===== config.mk =====
export PLATFORM = asap7
export DESIGN_NAME = bsg_fifo_tx_flat
export DESIGN_NICKNAME = d
export VERILOG_FILES = /design/src/rtl/bsg_fifo_tx_if.sv /design/src/rtl/bsg_fifo_tx.sv /design/src/flat_wrapper.sv
export SDC_FILE = /design/constraint.sdc
export NUM_CORES = 1
export LEC_CHECK = 0
export BUFFER_PORTS_ARGS = -buffer_cell BUFx3_ASAP7_75t_R
export CORE_UTILIZATION = 35
export CORNER = BC
export DETAILED_ROUTE_END_ITERATION = 16
export PLACE_DENSITY = 0.62
export SYNTH_ARGS = -nofsm -noshare
export SYNTH_HDL_FRONTEND = slang
export SYNTH_SLANG_ARGS = --single-unit

===== constraint.sdc =====
# times in ps, capacitances in fF
create_clock -name SYS_CLK -period 280 [get_ports SYS_CLK]
set_input_delay 42 -clock SYS_CLK [delete_from_list [all_inputs] [get_ports SYS_CLK]]
set_output_delay 42 -clock SYS_CLK [all_outputs]
set_load 0.5 [all_outputs]

===== src/rtl/bsg_fifo_tx_if.sv =====
// Register-bus bundle for bsg_fifo_tx: address/data strobes in, registered read data and ack out.
interface bsg_fifo_tx_if;
  logic [7:0] addr;
  logic [7:0] Data_in;
  logic       wr_en;
  logic       rd_en;
  logic [7:0] Data_out;
  logic       ready;

  modport master (output addr, output Data_in, output wr_en, output rd_en,
                  input  Data_out, input ready);
  modport slave  (input  addr, input  Data_in, input  wr_en, input  rd_en,
                  output Data_out, output ready);
endinterface


===== src/rtl/bsg_fifo_tx.sv =====
// Bus-fed TX FIFO driving optionally Gray-encoded symbols on OUT, each held DIV+1 cycles,
// with a drain interrupt and overflow flag.
module bsg_fifo_tx #(
  parameter int unsigned DEPTH = 8,
  parameter int unsigned SYM_W = 8
) (
  input  logic             SYS_CLK,
  input  logic             SYS_RST,
  bsg_fifo_tx_if.slave     bus,
  output logic [SYM_W-1:0] OUT,
  output logic             BSG_INT
);
  localparam int unsigned AW = (DEPTH > 1) ? $clog2(DEPTH) : 1;
  localparam int unsigned CW = AW + 1;
  localparam logic [7:0] A_CTRL  = 8'h00;
  localparam logic [7:0] A_DATA  = 8'h01;
  localparam logic [7:0] A_DIV   = 8'h02;
  localparam logic [7:0] A_LEVEL = 8'h03;

  typedef enum logic [0:0] {IDLE, SEND} state_e;

  state_e           state_q, state_d;
  logic             txen_q, txen_d, intmsk_q, intmsk_d, intflag_q, intflag_d;
  logic             gray_q, gray_d, ovf_q, ovf_d, ready_q, ready_d;
  logic [7:0]       div_q, div_d, cnt_q, cnt_d, dout_q, dout_d;
  logic [SYM_W-1:0] out_q, out_d;
  logic [AW-1:0]    wptr_q, wptr_d, rptr_q, rptr_d;
  logic [CW-1:0]    count_q, count_d;
  logic [SYM_W-1:0] mem_q [DEPTH];

  logic       empty_c, full_c, pop_c, push_c, push_ok_c, set_int_c;
  logic       wr_c, rd_c, ctrl_wr_c;
  logic [8:0] level9_c;
  logic [7:0] level_c, ctrl_c;

  function automatic logic [SYM_W-1:0] encode(input logic [SYM_W-1:0] b, input logic g);
    return g ? (b ^ (b >> 1)) : b;
  endfunction

  assign empty_c  = (count_q == '0);
  assign full_c   = (count_q == CW'(DEPTH));
  assign level9_c = 9'(count_q);
  assign level_c  = level9_c[8] ? 8'hFF : level9_c[7:0];
  assign ctrl_c   = {ovf_q, empty_c, full_c, gray_q, (state_q == SEND), intflag_q, intmsk_q, txen_q};

  // Symbol sequencer: pops, holds each symbol DIV+1 cycles, raises drain event.
  always_comb begin
    state_d   = state_q;
    out_d     = out_q;
    cnt_d     = cnt_q;
    pop_c     = 1'b0;
    set_int_c = 1'b0;
    case (state_q)
      IDLE: begin
        out_d = '0;
        if (txen_q && !empty_c) begin
          pop_c   = 1'b1;
          out_d   = encode(mem_q[rptr_q], gray_q);
          cnt_d   = div_q;
          state_d = SEND;
        end
      end
      SEND: begin
        if (cnt_q != 8'd0) begin
          cnt_d = cnt_q - 8'd1;
        end else if (txen_q && !empty_c) begin
          pop_c = 1'b1;
          out_d = encode(mem_q[rptr_q], gray_q);
          cnt_d = div_q;
        end else begin
          state_d   = IDLE;
          out_d     = '0;
          set_int_c = empty_c;
        end
      end
      default: state_d = IDLE;
    endcase
  end

  // Register bus, FIFO bookkeeping and flag set/clear; a write beats a same-cycle read.
  always_comb begin
    wr_c      = bus.wr_en;
    rd_c      = bus.rd_en & ~bus.wr_en;
    ctrl_wr_c = wr_c && (bus.addr == A_CTRL);
    push_c    = wr_c && (bus.addr == A_DATA);
    push_ok_c = push_c && (!full_c || pop_c);

    txen_d    = ctrl_wr_c ? bus.Data_in[0] : txen_q;
    intmsk_d  = ctrl_wr_c ? bus.Data_in[1] : intmsk_q;
    gray_d    = ctrl_wr_c ? bus.Data_in[4] : gray_q;
    intflag_d = set_int_c | (intflag_q & ~(ctrl_wr_c & bus.Data_in[2]));
    ovf_d     = (push_c & ~push_ok_c) | (ovf_q & ~(ctrl_wr_c & bus.Data_in[7]));
    div_d     = (wr_c && (bus.addr == A_DIV)) ? bus.Data_in : div_q;

    wptr_d  = push_ok_c ? wptr_q + AW'(1) : wptr_q;
    rptr_d  = pop_c ? rptr_q + AW'(1) : rptr_q;
    count_d = count_q + CW'(push_ok_c) - CW'(pop_c);

    ready_d = bus.wr_en | bus.rd_en;
    dout_d  = dout_q;
    if (rd_c) begin
      case (bus.addr)
        A_CTRL:  dout_d = ctrl_c;
        A_DIV:   dout_d = div_q;
        A_LEVEL: dout_d = level_c;
        default: dout_d = 8'h00;
      endcase
    end
  end

  always_ff @(posedge SYS_CLK) begin
    if (SYS_RST) begin
      state_q   <= IDLE;
      txen_q    <= 1'b0;
      intmsk_q  <= 1'b0;
      intflag_q <= 1'b0;
      gray_q    <= 1'b1;
      ovf_q     <= 1'b0;
      ready_q   <= 1'b0;
      div_q     <= 8'h00;
      cnt_q     <= 8'h00;
      dout_q    <= 8'h00;
      out_q     <= '0;
      wptr_q    <= '0;
      rptr_q    <= '0;
      count_q   <= '0;
    end else begin
      state_q   <= state_d;
      txen_q    <= txen_d;
      intmsk_q  <= intmsk_d;
      intflag_q <= intflag_d;
      gray_q    <= gray_d;
      ovf_q     <= ovf_d;
      ready_q   <= ready_d;
      div_q     <= div_d;
      cnt_q     <= cnt_d;
      dout_q    <= dout_d;
      out_q     <= out_d;
      wptr_q    <= wptr_d;
      rptr_q    <= rptr_d;
      count_q   <= count_d;
    end
  end

  // Storage is flushed by pointer reset, so the array itself carries no reset.
  always_ff @(posedge SYS_CLK) begin
    if (push_ok_c && !SYS_RST) mem_q[wptr_q] <= bus.Data_in[SYM_W-1:0];
  end

  assign OUT          = out_q;
  assign BSG_INT      = intflag_q & intmsk_q;
  assign bus.Data_out = dout_q;
  assign bus.ready    = ready_q;
endmodule


===== src/flat_wrapper.sv =====
// flat-port wrapper written by rule: the top's interface ports become plain ports
module bsg_fifo_tx_flat 
#(
  parameter int unsigned DEPTH = 8,
  parameter int unsigned SYM_W = 8
)
  (SYS_CLK, SYS_RST, OUT, BSG_INT, bus_addr, bus_Data_in, bus_wr_en, bus_rd_en, bus_Data_out, bus_ready);
  bsg_fifo_tx_if bus_i ();
  input  logic SYS_CLK;
  input  logic SYS_RST;
  output logic [SYM_W-1:0] OUT;
  output logic BSG_INT;
  input wire logic [$bits(bus_i.addr)-1:0] bus_addr;
  input wire logic [$bits(bus_i.Data_in)-1:0] bus_Data_in;
  input wire logic [$bits(bus_i.wr_en)-1:0] bus_wr_en;
  input wire logic [$bits(bus_i.rd_en)-1:0] bus_rd_en;
  output wire logic [$bits(bus_i.Data_out)-1:0] bus_Data_out;
  output wire logic [$bits(bus_i.ready)-1:0] bus_ready;
  assign bus_i.addr = bus_addr;
  assign bus_i.Data_in = bus_Data_in;
  assign bus_i.wr_en = bus_wr_en;
  assign bus_i.rd_en = bus_rd_en;
  assign bus_Data_out = bus_i.Data_out;
  assign bus_ready = bus_i.ready;
  bsg_fifo_tx #(.DEPTH(DEPTH), .SYM_W(SYM_W)) u_core (.SYS_CLK(SYS_CLK), .SYS_RST(SYS_RST), .bus(bus_i), .OUT(OUT), .BSG_INT(BSG_INT));
endmodule

==> results of run 1 <==
flip-flops by register name, summed over array words and instances (netlist names), named ones only:
name,flops
u_core.OUT,8
u_core.bus.Data_out,8
u_core.bus.ready,1
u_core.cnt_q,8
u_core.count_q,4
u_core.div_q,8
u_core.gray_q,1
u_core.intflag_q,1
u_core.intmsk_q,1
u_core.mem_q,64
u_core.ovf_q,1
u_core.rptr_q,3
u_core.state_q,1
u_core.txen_q,1
u_core.wptr_q,3
synth_stat cells, types with 9 or more instances:
master / number
AOI21x1: 17
BUFx2: 27
NAND2x1: 121
OA21x2: 63
OR2x2: 9
AND2x2: 15
OA211x2: 33
NOR2x1: 16
BUFx6f: 12
INVx1: 49
AO21x1: 20
DFFHQNx1: 116
XOR2x2: 12
OR3x1: 22
worst max-delay path, stage by stage (launching register included):
cell      delay [ps]
DFFHQNx1          48
AND4x2            38
AOI21x1           20
AO211x2           31
OR5x1             38
BUFx3             26
NAND2x1           12
OA21x2            17
worst min path at each step:
| stage | endpoint | slack, ps | cells after the start |
|---|---|---|---|
| after floorplan | u_core.cnt_q[4] | 38 | 1 |
| after global placement | u_core.cnt_q[3] | 40 | 1 |
| after global routing | u_core.mem_q[2][6] | 1 | 2 |
| after CTS | u_core.mem_q[2][5] | 2 | 2 |
| after detailed placement | u_core.bus.Data_out[6] | 41 | 1 |
| final | u_core.mem_q[2][5] | 4 | 2 |
power groups by stage:
stage / clock network, mW / logic [mW] / registers (mW)
CTS: 0.717 / 0.0537 / 0.635
global route: 0.738 / 0.0559 / 0.634
finish: 0.712 / 0.0532 / 0.635
detailed placement: 0 / 0.0528 / 0.654
floorplan: 0 / 0.0367 / 0.653
global placement: 0 / 0.0525 / 0.654
what timing repair did:
action | CTS | global route
hold buffers | 2 | 0
endpoints found under the setup margin | 0 | 0
endpoints found under the hold margin | 1 | 0
per-stage QoR:
step / power, mW / hold WS, ps / cells / worst slack, ps
after detailed placement: 0.706 / 40.6 / 732 / 26.4
after CTS: 1.41 / 2.38 / 763 / 33.9
after floorplan: 0.690 / 38.3 / 611 / 29.0
after global routing: 1.43 / 1.32 / 763 / 26.3
after global placement: 0.706 / 40.0 / 732 / 27.8
final: 1.40 / 4.22 / 763 / 33.4
area by class of cell:
type	count	area [sq um]
multi-input combinational	401	42.2
tap	112	3.27
sequential	116	33.8
timing repair buffer	55	4.78
inverter	50	2.20
clock inverter	2	0.146
fill	1091	141
clock buffer	27	4.75
cell families (layout without fill, tap and decap cells):
group                      count (synthesis)  after routing  share of synthesized area [%]
and+or+nand+nor                          208            208                           22.5
xor gates and xnor gates                  18             18                           3.49
AOI/OAI and AO/OA                        174            174                           24.7
adders and majority gates                  1              1                          0.247
buffers and inverters                     94            134                           8.11
DFF                                      116            116                           40.9
metal layers:
| metal | wire (um) | global-route usage (%) |
|---|---|---|
| M5 | 41 | 2.08 |
| M7 | 0 | 0 |
| M2 | 674 | 15.1 |
| M3 | 818 | 13.6 |
| M6 | 0 | 0 |
| M4 | 105 | 1.56 |
==> impl_results.md, run 1 <==
- Power share of the combinational group: 3.8%
- Relative slew slack: 65.1%
- Maximum VDD drop: 4180 uV
- GR Overflow Total: 0
- Clk pwr share: 50.9%
- Peak Freq: 4060 MHz
- #FFs+latches synth: 116
- Critical Path End Type: flip-flop
- Crit Path Max Fanout: 16
- Clock Skews: 3.76 ps
- CTS tree: done
- Routability cong.: 0.548
- Root Buffer: BUFx4
- Area leader, netlist: DFFHQNx1
- Final WL: 1.64 mm
- Synthesized area per cell: 0.135 sq um
- Most common cell after layout, fill and taps aside: NAND2x1
- Critical Path End: u_core.mem_q[6][1]
- Reg power frac: 45.3%
- Post-Synthesis Net Count: 632
- Flop-to-flop setup slack: 33 ps
- Sequential share of the synthesized area: 40.9%
- Clock tree buffer depth: 2
- GR Util All Layers: 6.66%
- Post-DP Area: 86.1 sq um
- Power Dens Cells: 15400 mW/mm^2
- NetSw: 0.283 mW
- Ys flop type: DFFHQNx1
- Clock buffer count from CTS: 17
- RR Startpoint: u_core.cnt_q[2]
- Worst EP required: 331 ps
- Worst-skew pair later-pin latency: 61 ps
- CP Launch Point: u_core.cnt_q[2]
- Post-Route Utilization: 39.3%
- # IOs: 38
- Worst reg2reg path depth: 7
- Critical Path AT: 297 ps
- Vias per cell: 7.07
- Setup CP Type: flip-flop to flip-flop
- Most area-consuming cells after synthesis: DFFHQNx1, NAND2x1, OA21x2
- Area share of the largest cell type after synthesis: 40.9%
- RSZ-0062 raised after global routing: false
- Drt drc: 0
- Clk sinks: 116
- Worst Setup Start Kind: flip-flop
- Site row count: 56
- Worst hold path startpoint: bus_Data_in[5]
- Synth Warn #: 1
- Nets: 662
- Largest net degree at the start of global routing: 32
- Initial core utilization: 35.7%
- Post-DP HPWL: 1.15 mm
- Die X-Extent: 17.4 um
- HP Class: input port to flip-flop
- Leak pwr: 62.7 nW
- Vias in the first global route: 5036
- Cell-internal power: 1.12 mW
- Wirelength per Cell: 2.15 um
- Sw frac: 20.2%
- Clk slew on worst S/H paths: 10 ps
- Core box area: 232 sq um
- Fin area: 91.1 sq um
- First-pass GRT wire length: 2.54 mm
- Chip height: 17.4 um
- Setup TNS: 0 ps
- Share of cells above drive strength 1: 38.1%
- Most frequent cells in the layout: NAND2x1, DFFHQNx1, OA21x2
- Vias: 5391
- IO buf count: 37
- Final setup fails: 0
- Final hold vios: 0
- R2R Path End: u_core.mem_q[6][1]
- Number of max-cap violations: 0
- Fraction of registers with async set or reset after synthesis: 0%
- Post-Syn Area: 82.7 sq um
- H-Tree Level Count: 4
- Die ar.: 302 sq um
- Worst-margin pin slew: 112 ps
- Period minus WS final: 247 ps
- PostCTS Resize Cnt: 0
- Fin crit share: 88.1%
- Post-DRT Antenna Nets: 0
- Post CTS Setup Buffer Count: 0
- DR iter-0 viols: 124
- Gate Count Post-Synth: 611
- DRT Pass-1 Iters: 4
- Layout area overhead: 10.2%
- Diodes inserted: 0
- Outcome: finished, final reports clean
- Cell variety after synth: 38
- Final Slew Violations: 0
Power figures use the tool's default switching activity.
==> run 2, diff against run 1 <==
- CORE_ASPECT_RATIO: default -> 0.6
- RECOVER_POWER: default -> 100
==> run 2 against run 1 <==
Global-route usage rose by 0.30 points. Hold slack got worse by 1.0 ps. Core utilization fell by 0.074 points. Die area rose by 0.67%. Total power rose by 3.7%. Sequential cell count did not move. Sequential share of layout area rose by 0.36 points. Register-to-register slack got worse by 17 ps. Via count rose by 3.2%. Critical path depth did not move.
==> impl_results.md, run 2 (synthesis results as in run 1) <==
- Outcome: finished, final reports clean
- Area of the multi-input gates: 42.1 sq um
- Routability cong.: 0.562
- Pre-CTS setup slack: 21.2 ps
- Post-DRT Antenna Nets: 0
- Post-DP HPWL: 1.23 mm
- Post CTS Setup Buffer Count: 0
- Worst Setup Start Kind: flip-flop
- WHS Path Cells: 2
- Worst reg2reg path depth: 7
- Number of max-cap violations: 0
- Setup CP Type: flip-flop to flip-flop
- Clock tree buffer depth: 2
- Final setup fails: 0
- Chip height: 13.9 um
- Root Buffer: BUFx4
- Peak Freq: 3790 MHz
- HP Class: input port to flip-flop
- Most frequent cells in the layout: NAND2x1, DFFHQNx1, OA21x2
- Critical Path AT: 316 ps
- Wirelength per Cell: 2.31 um
- Maximum VDD drop: 5690 uV
- Power Dens Cells: 16100 mW/mm^2
- Worst-skew pair later-pin latency: 62 ps
- Flop-to-flop setup slack: 16 ps
- Clock Skews: 4.39 ps
- Worst EP required: 332 ps
- Leak pwr: 62.0 nW
- Power share of the combinational group: 3.6%
- Core box area: 230 sq um
- Fin crit share: 94.3%
- Post-route insts no fill: 739
- Most common cell after layout, fill and taps aside: NAND2x1
- M4 WL post-DR: 171 um
- Final Slew Violations: 0
- Reg power frac: 43.7%
- Final hold vios: 0
- Largest net degree at the start of global routing: 32
- GR Overflow Total: 0
- Clock buffer count from CTS: 17
- Drt drc: 0
- Clk pwr share: 52.7%
- Vias per cell: 7.53
- First-pass GRT wire length: 2.64 mm
- Die ar.: 304 sq um
- WL M2: 783 um
- Clk sinks: 116
- H-Tree Level Count: 4
- Worst Hold End: u_core.mem_q[5][5]
- Initial core utilization: 35.9%
- DR iter-0 viols: 174
- Dpl cells: 705
- Nets: 661
- PostCTS Resize Cnt: 0
- R2R Path End: u_core.mem_q[5][7]
- Worst-margin pin slew: 106 ps
- Final WL: 1.71 mm
- RSZ-0062 raised after global routing: false
- Clk slew on worst S/H paths: 13 ps
- GR Util All Layers: 6.96%
- Routed wl M3: 716 um
- CTS tree: done
- Layout area overhead: 9.15%
- Setup TNS: 0 ps
- Crit Path Max Fanout: 16
- Overall Power: 1.45 mW
- RR Startpoint: u_core.cnt_q[2]
- Largest reg by FF count: u_core.mem_q
- Critical Path End Type: flip-flop
- # IOs: 38
- Diodes inserted: 0
- Max reg flops: 64
- Worst hold path startpoint: bus_Data_in[5]
- IO buf count: 37
- Worst hold margin: 3.18 ps
- Hold buffers post-CTS: 2
- Sequential Area: 33.8 sq um
- Layout fillers: 1068
- Period minus WS final: 264 ps
- Relative slew slack: 66.9%
- Setup ws final: 16.1 ps
- Cell-internal power: 1.15 mW
- Sw frac: 20.9%
- DRT Pass-1 Iters: 4
- Site row count: 43
- NetSw: 0.303 mW
- Vias: 5564
- Vias in the first global route: 5035
- Die X-Extent: 21.8 um
- Share of cells above drive strength 1: 37.8%
[run 2: cell count changes in the layout (fill, tap and decap cells not counted), sizes merged]
cell / delta
INV: +4
BUF: -2
[run 2: critical path, cell delays in order, from the launching register on]
cell and delay (ps):
DFFHQNx1 48, AND4x1 41, AOI21x1 26, AO211x2 35, OR3x1 26, BUFx2 28
NAND2x1 16, OA21x2 17
[run 2: through the flow]
step	utilization, %	area (sq um)
after floorplan	-	82.7
after global placement	37.1	85.2
after detailed placement	37.1	85.2
after CTS	39.4	90.7
after global routing	39.2	90.3
final	39.2	90.3
[run 2: worst max path at each step]
stage                    start            endpoint  depth (start not counted)  slack, ps
5_1_grt        u_core.cnt_q[2]  u_core.mem_q[5][7]                          7         11
6_report       u_core.cnt_q[2]  u_core.mem_q[5][7]                          7         16
2_1_floorplan  u_core.cnt_q[0]   u_core.count_q[2]                          8         29
4_1_cts        u_core.cnt_q[2]  u_core.mem_q[7][2]                          7         27
3_5_place_dp       bus_addr[5]  u_core.mem_q[7][7]                          8         21
3_3_place_gp       bus_addr[5]  u_core.mem_q[7][7]                          8         23
[run 2: routing by layer]
metal	track usage [%]	vias up	share of wire, %
M7	0	-	0
M5	2.01	0	2.3
M1	-	2145	-
M4	2.20	40	10
M3	11.5	319	42
M2	18.6	3060	46
M6	0	0	0
[run 2: power by group through the flow]
stage | combinational [mW] | sequential, mW | clock (mW)
2_1_floorplan | 0.0367 | 0.653 | 0
3_3_place_gp | 0.0533 | 0.654 | 0
3_5_place_dp | 0.0532 | 0.654 | 0
4_1_cts | 0.0541 | 0.635 | 0.769
5_1_grt | 0.0551 | 0.634 | 0.793
6_report | 0.0523 | 0.634 | 0.765
[run 2: area by class of cell]
| cell class | instances | share of cell area, % |
|---|---|---|
| timing repair buffer | 54 | 4.76 |
| clock buffer | 26 | 5.44 |
| multi-input combinational | 401 | 46.6 |
| tap | 86 | 2.78 |
| clock inverter | 6 | 0.485 |
| inverter | 50 | 2.44 |
| sequential | 116 | 37.5 |
==> run 3, diff against run 2 <==
- RECOVER_POWER: 100 -> default
- REMOVE_ABC_BUFFERS: default -> 1
==> run 3 against run 2 <==
Global-route usage rose by 0.12 points. Via count rose by 1.1%. Combinational power rose by 3%. Critical path depth rose by 1. Die area did not move. Wire length rose by 1.3%. First-iteration DRC count fell by 40%. Critical path type unchanged. Critical endpoint is now u_core.count_q[2]. Largest power group unchanged.
==> impl_results.md, run 3 (synthesis results as in run 1) <==
- Layout area overhead: 11.0%
- Worst EP required: 330 ps
- Area of the multi-input gates: 42.2 sq um
- HP Class: input port to flip-flop
- Post-Route Utilization: 39.9%
- Largest reg by FF count: u_core.mem_q
- PostCTS Resize Cnt: 0
- Critical Path AT: 300 ps
- Worst Setup Start Kind: flip-flop
- Most frequent cells in the layout: NAND2x1, DFFHQNx1, OA21x2
- Critical-path cell list: AND4x2 > AOI21x1 > AO211x2 > BUFx3 > OR2x2 > FAx1 > XNOR2x2 > NOR2x1
- CTS tree: done
- CP max stage cell: DFFHQNx1
- Fin area: 91.8 sq um
- H-Tree Level Count: 4
- Power Dens Cells: 16900 mW/mm^2
- Clk slew on worst S/H paths: 11 ps
- Post-route insts no fill: 742
- Crit Path Max Fanout: 10
- Layout fillers: 1057
- Worst-skew pair later-pin latency: 61 ps
- Initial core utilization: 35.9%
- Worst-margin pin slew: 116 ps
- Sw frac: 19.5%
- Leak pwr: 64.3 nW
- Routability cong.: 0.563
- IO buf count: 37
- # IOs: 38
- Drt drc: 0
- Final Slew Violations: 0
- GR Overflow Total: 0
- Vias: 5624
- Vias in the first global route: 4977
- Chip height: 13.9 um
- Sequential Area: 33.8 sq um
- Nets: 665
- CP peak stage delay: 47 ps
- Number of max-cap violations: 0
- Max reg flops: 64
- Cell-internal power: 1.25 mW
- Site row count: 43
- Setup TNS: 0 ps
- Wirelength per Cell: 2.33 um
- Post-DP HPWL: 1.24 mm
- GR Util All Layers: 7.08%
- Peak Freq: 3990 MHz
- Dpl cells: 708
- Overall Power: 1.55 mW
- First-pass GRT wire length: 2.67 mm
- Share of cells above drive strength 1: 38.6%
- Relative slew slack: 63.6%
- Critical Path End Type: flip-flop
- Outcome: finished, final reports clean
- Largest net degree at the start of global routing: 32
- Clock Skews: 3.42 ps
- Core box area: 230 sq um
- Diodes inserted: 0
- Clk pwr share: 55.6%
- Fin crit share: 89.4%
- DR iter-0 viols: 104
- DRT Pass-1 Iters: 4
- Die X-Extent: 21.8 um
- RSZ-0062 raised after global routing: false
- Final hold vios: 0
- Setup CP Type: flip-flop to flip-flop
- Final setup fails: 0
- Clk sinks: 116
- Clock tree buffer depth: 2
- Reg power frac: 40.9%
- Vias per cell: 7.58
- Most common cell after layout, fill and taps aside: NAND2x1
- Maximum VDD drop: 5980 uV
- Post-DP Area: 85.5 sq um
- Post-DRT Antenna Nets: 0
- Die ar.: 304 sq um
- Root Buffer: BUFx4
- Period minus WS final: 250 ps
- NetSw: 0.303 mW
- Power share of the combinational group: 3.5%
- Final WL: 1.73 mm
- Clock buffer count from CTS: 17
-- run 3: cell types whose count changed in the layout (fill, tap and decap cells not counted) --
cell    change
OR3x1       -1
AND4x1      -1
INVx3       -3
BUFx2      -28
NOR2x1      -1
NOR2x2      +1
BUFx24      +2
BUFx3      +30
OR3x2       +1
BUFx4f      +2
AND4x2      +1
-- run 3: path summary, 6_finish.rpt --
check                        from                 end  slack, ps  depth (start not counted)
setup / recovery  u_core.cnt_q[2]   u_core.count_q[2]         30                          8
hold / removal     bus_Data_in[0]  u_core.mem_q[0][0]          3                          2
setup reg to reg  u_core.cnt_q[2]   u_core.count_q[2]         30                          8
hold reg to reg   u_core.div_q[4]     u_core.cnt_q[4]         41                          1
-- run 3: timing repair --
item / CTS / global route
hold endpoints to repair: 2 / 0
hold buffers: 3 / 0
setup buffers: 0 / 0
-- run 3: worst max-delay path: cells and delay by family (launching register included) --
family,cells,cell delay (ps)
AO/OA/AOI/OAI,2,55
XOR/XNOR,1,30
adder cells (fa/ha/maj),1,17
buffers and inverters,1,23
flip-flops,1,47
AND/OR/NAND/NOR,3,64
-- run 3: layer usage --
layer / part of all wire, % / vias to the layer above / GRT usage (%) / wire length, um
M1: - / 2152 / - / -
M2: 47 / 3096 / 19.0 / 810
M3: 41 / 340 / 11.4 / 702
M4: 11 / 36 / 3.11 / 191
M5: 1.5 / 0 / 1.38 / 26
M6: 0 / 0 / 0 / 0
M7: 0 / - / 0 / 0
-- run 3: power groups by stage --
stage                     clock network [mW]  logic [mW]  registers, mW
after detailed placement                   0      0.0527          0.654
after global placement                     0      0.0525          0.654
after CTS                              0.870      0.0538          0.634
after global routing                   0.892      0.0562          0.634
after floorplan                            0      0.0251          0.653
final                                  0.862      0.0537          0.634
-- run 3: per-stage QoR --
| stage | hold WS [ps] | setup WS (ps) |
|---|---|---|
| final | 3.36 | 29.6 |
| after global routing | 0.264 | 21.6 |
| after CTS | 0.437 | 32.2 |
| after detailed placement | 40.4 | 24.6 |
| after global placement | 40.2 | 27.0 |
| after floorplan | 36.7 | -33.8 |
-- run 3: cell type report --
cell class	count	share of cell area [%]
flip-flops and latches	116	36.8
clock inverters	3	0.238
well taps	86	2.73
repair buffers	58	5.48
inverters	50	2.40
multi-input cells	401	45.9
clock buffers	28	6.40
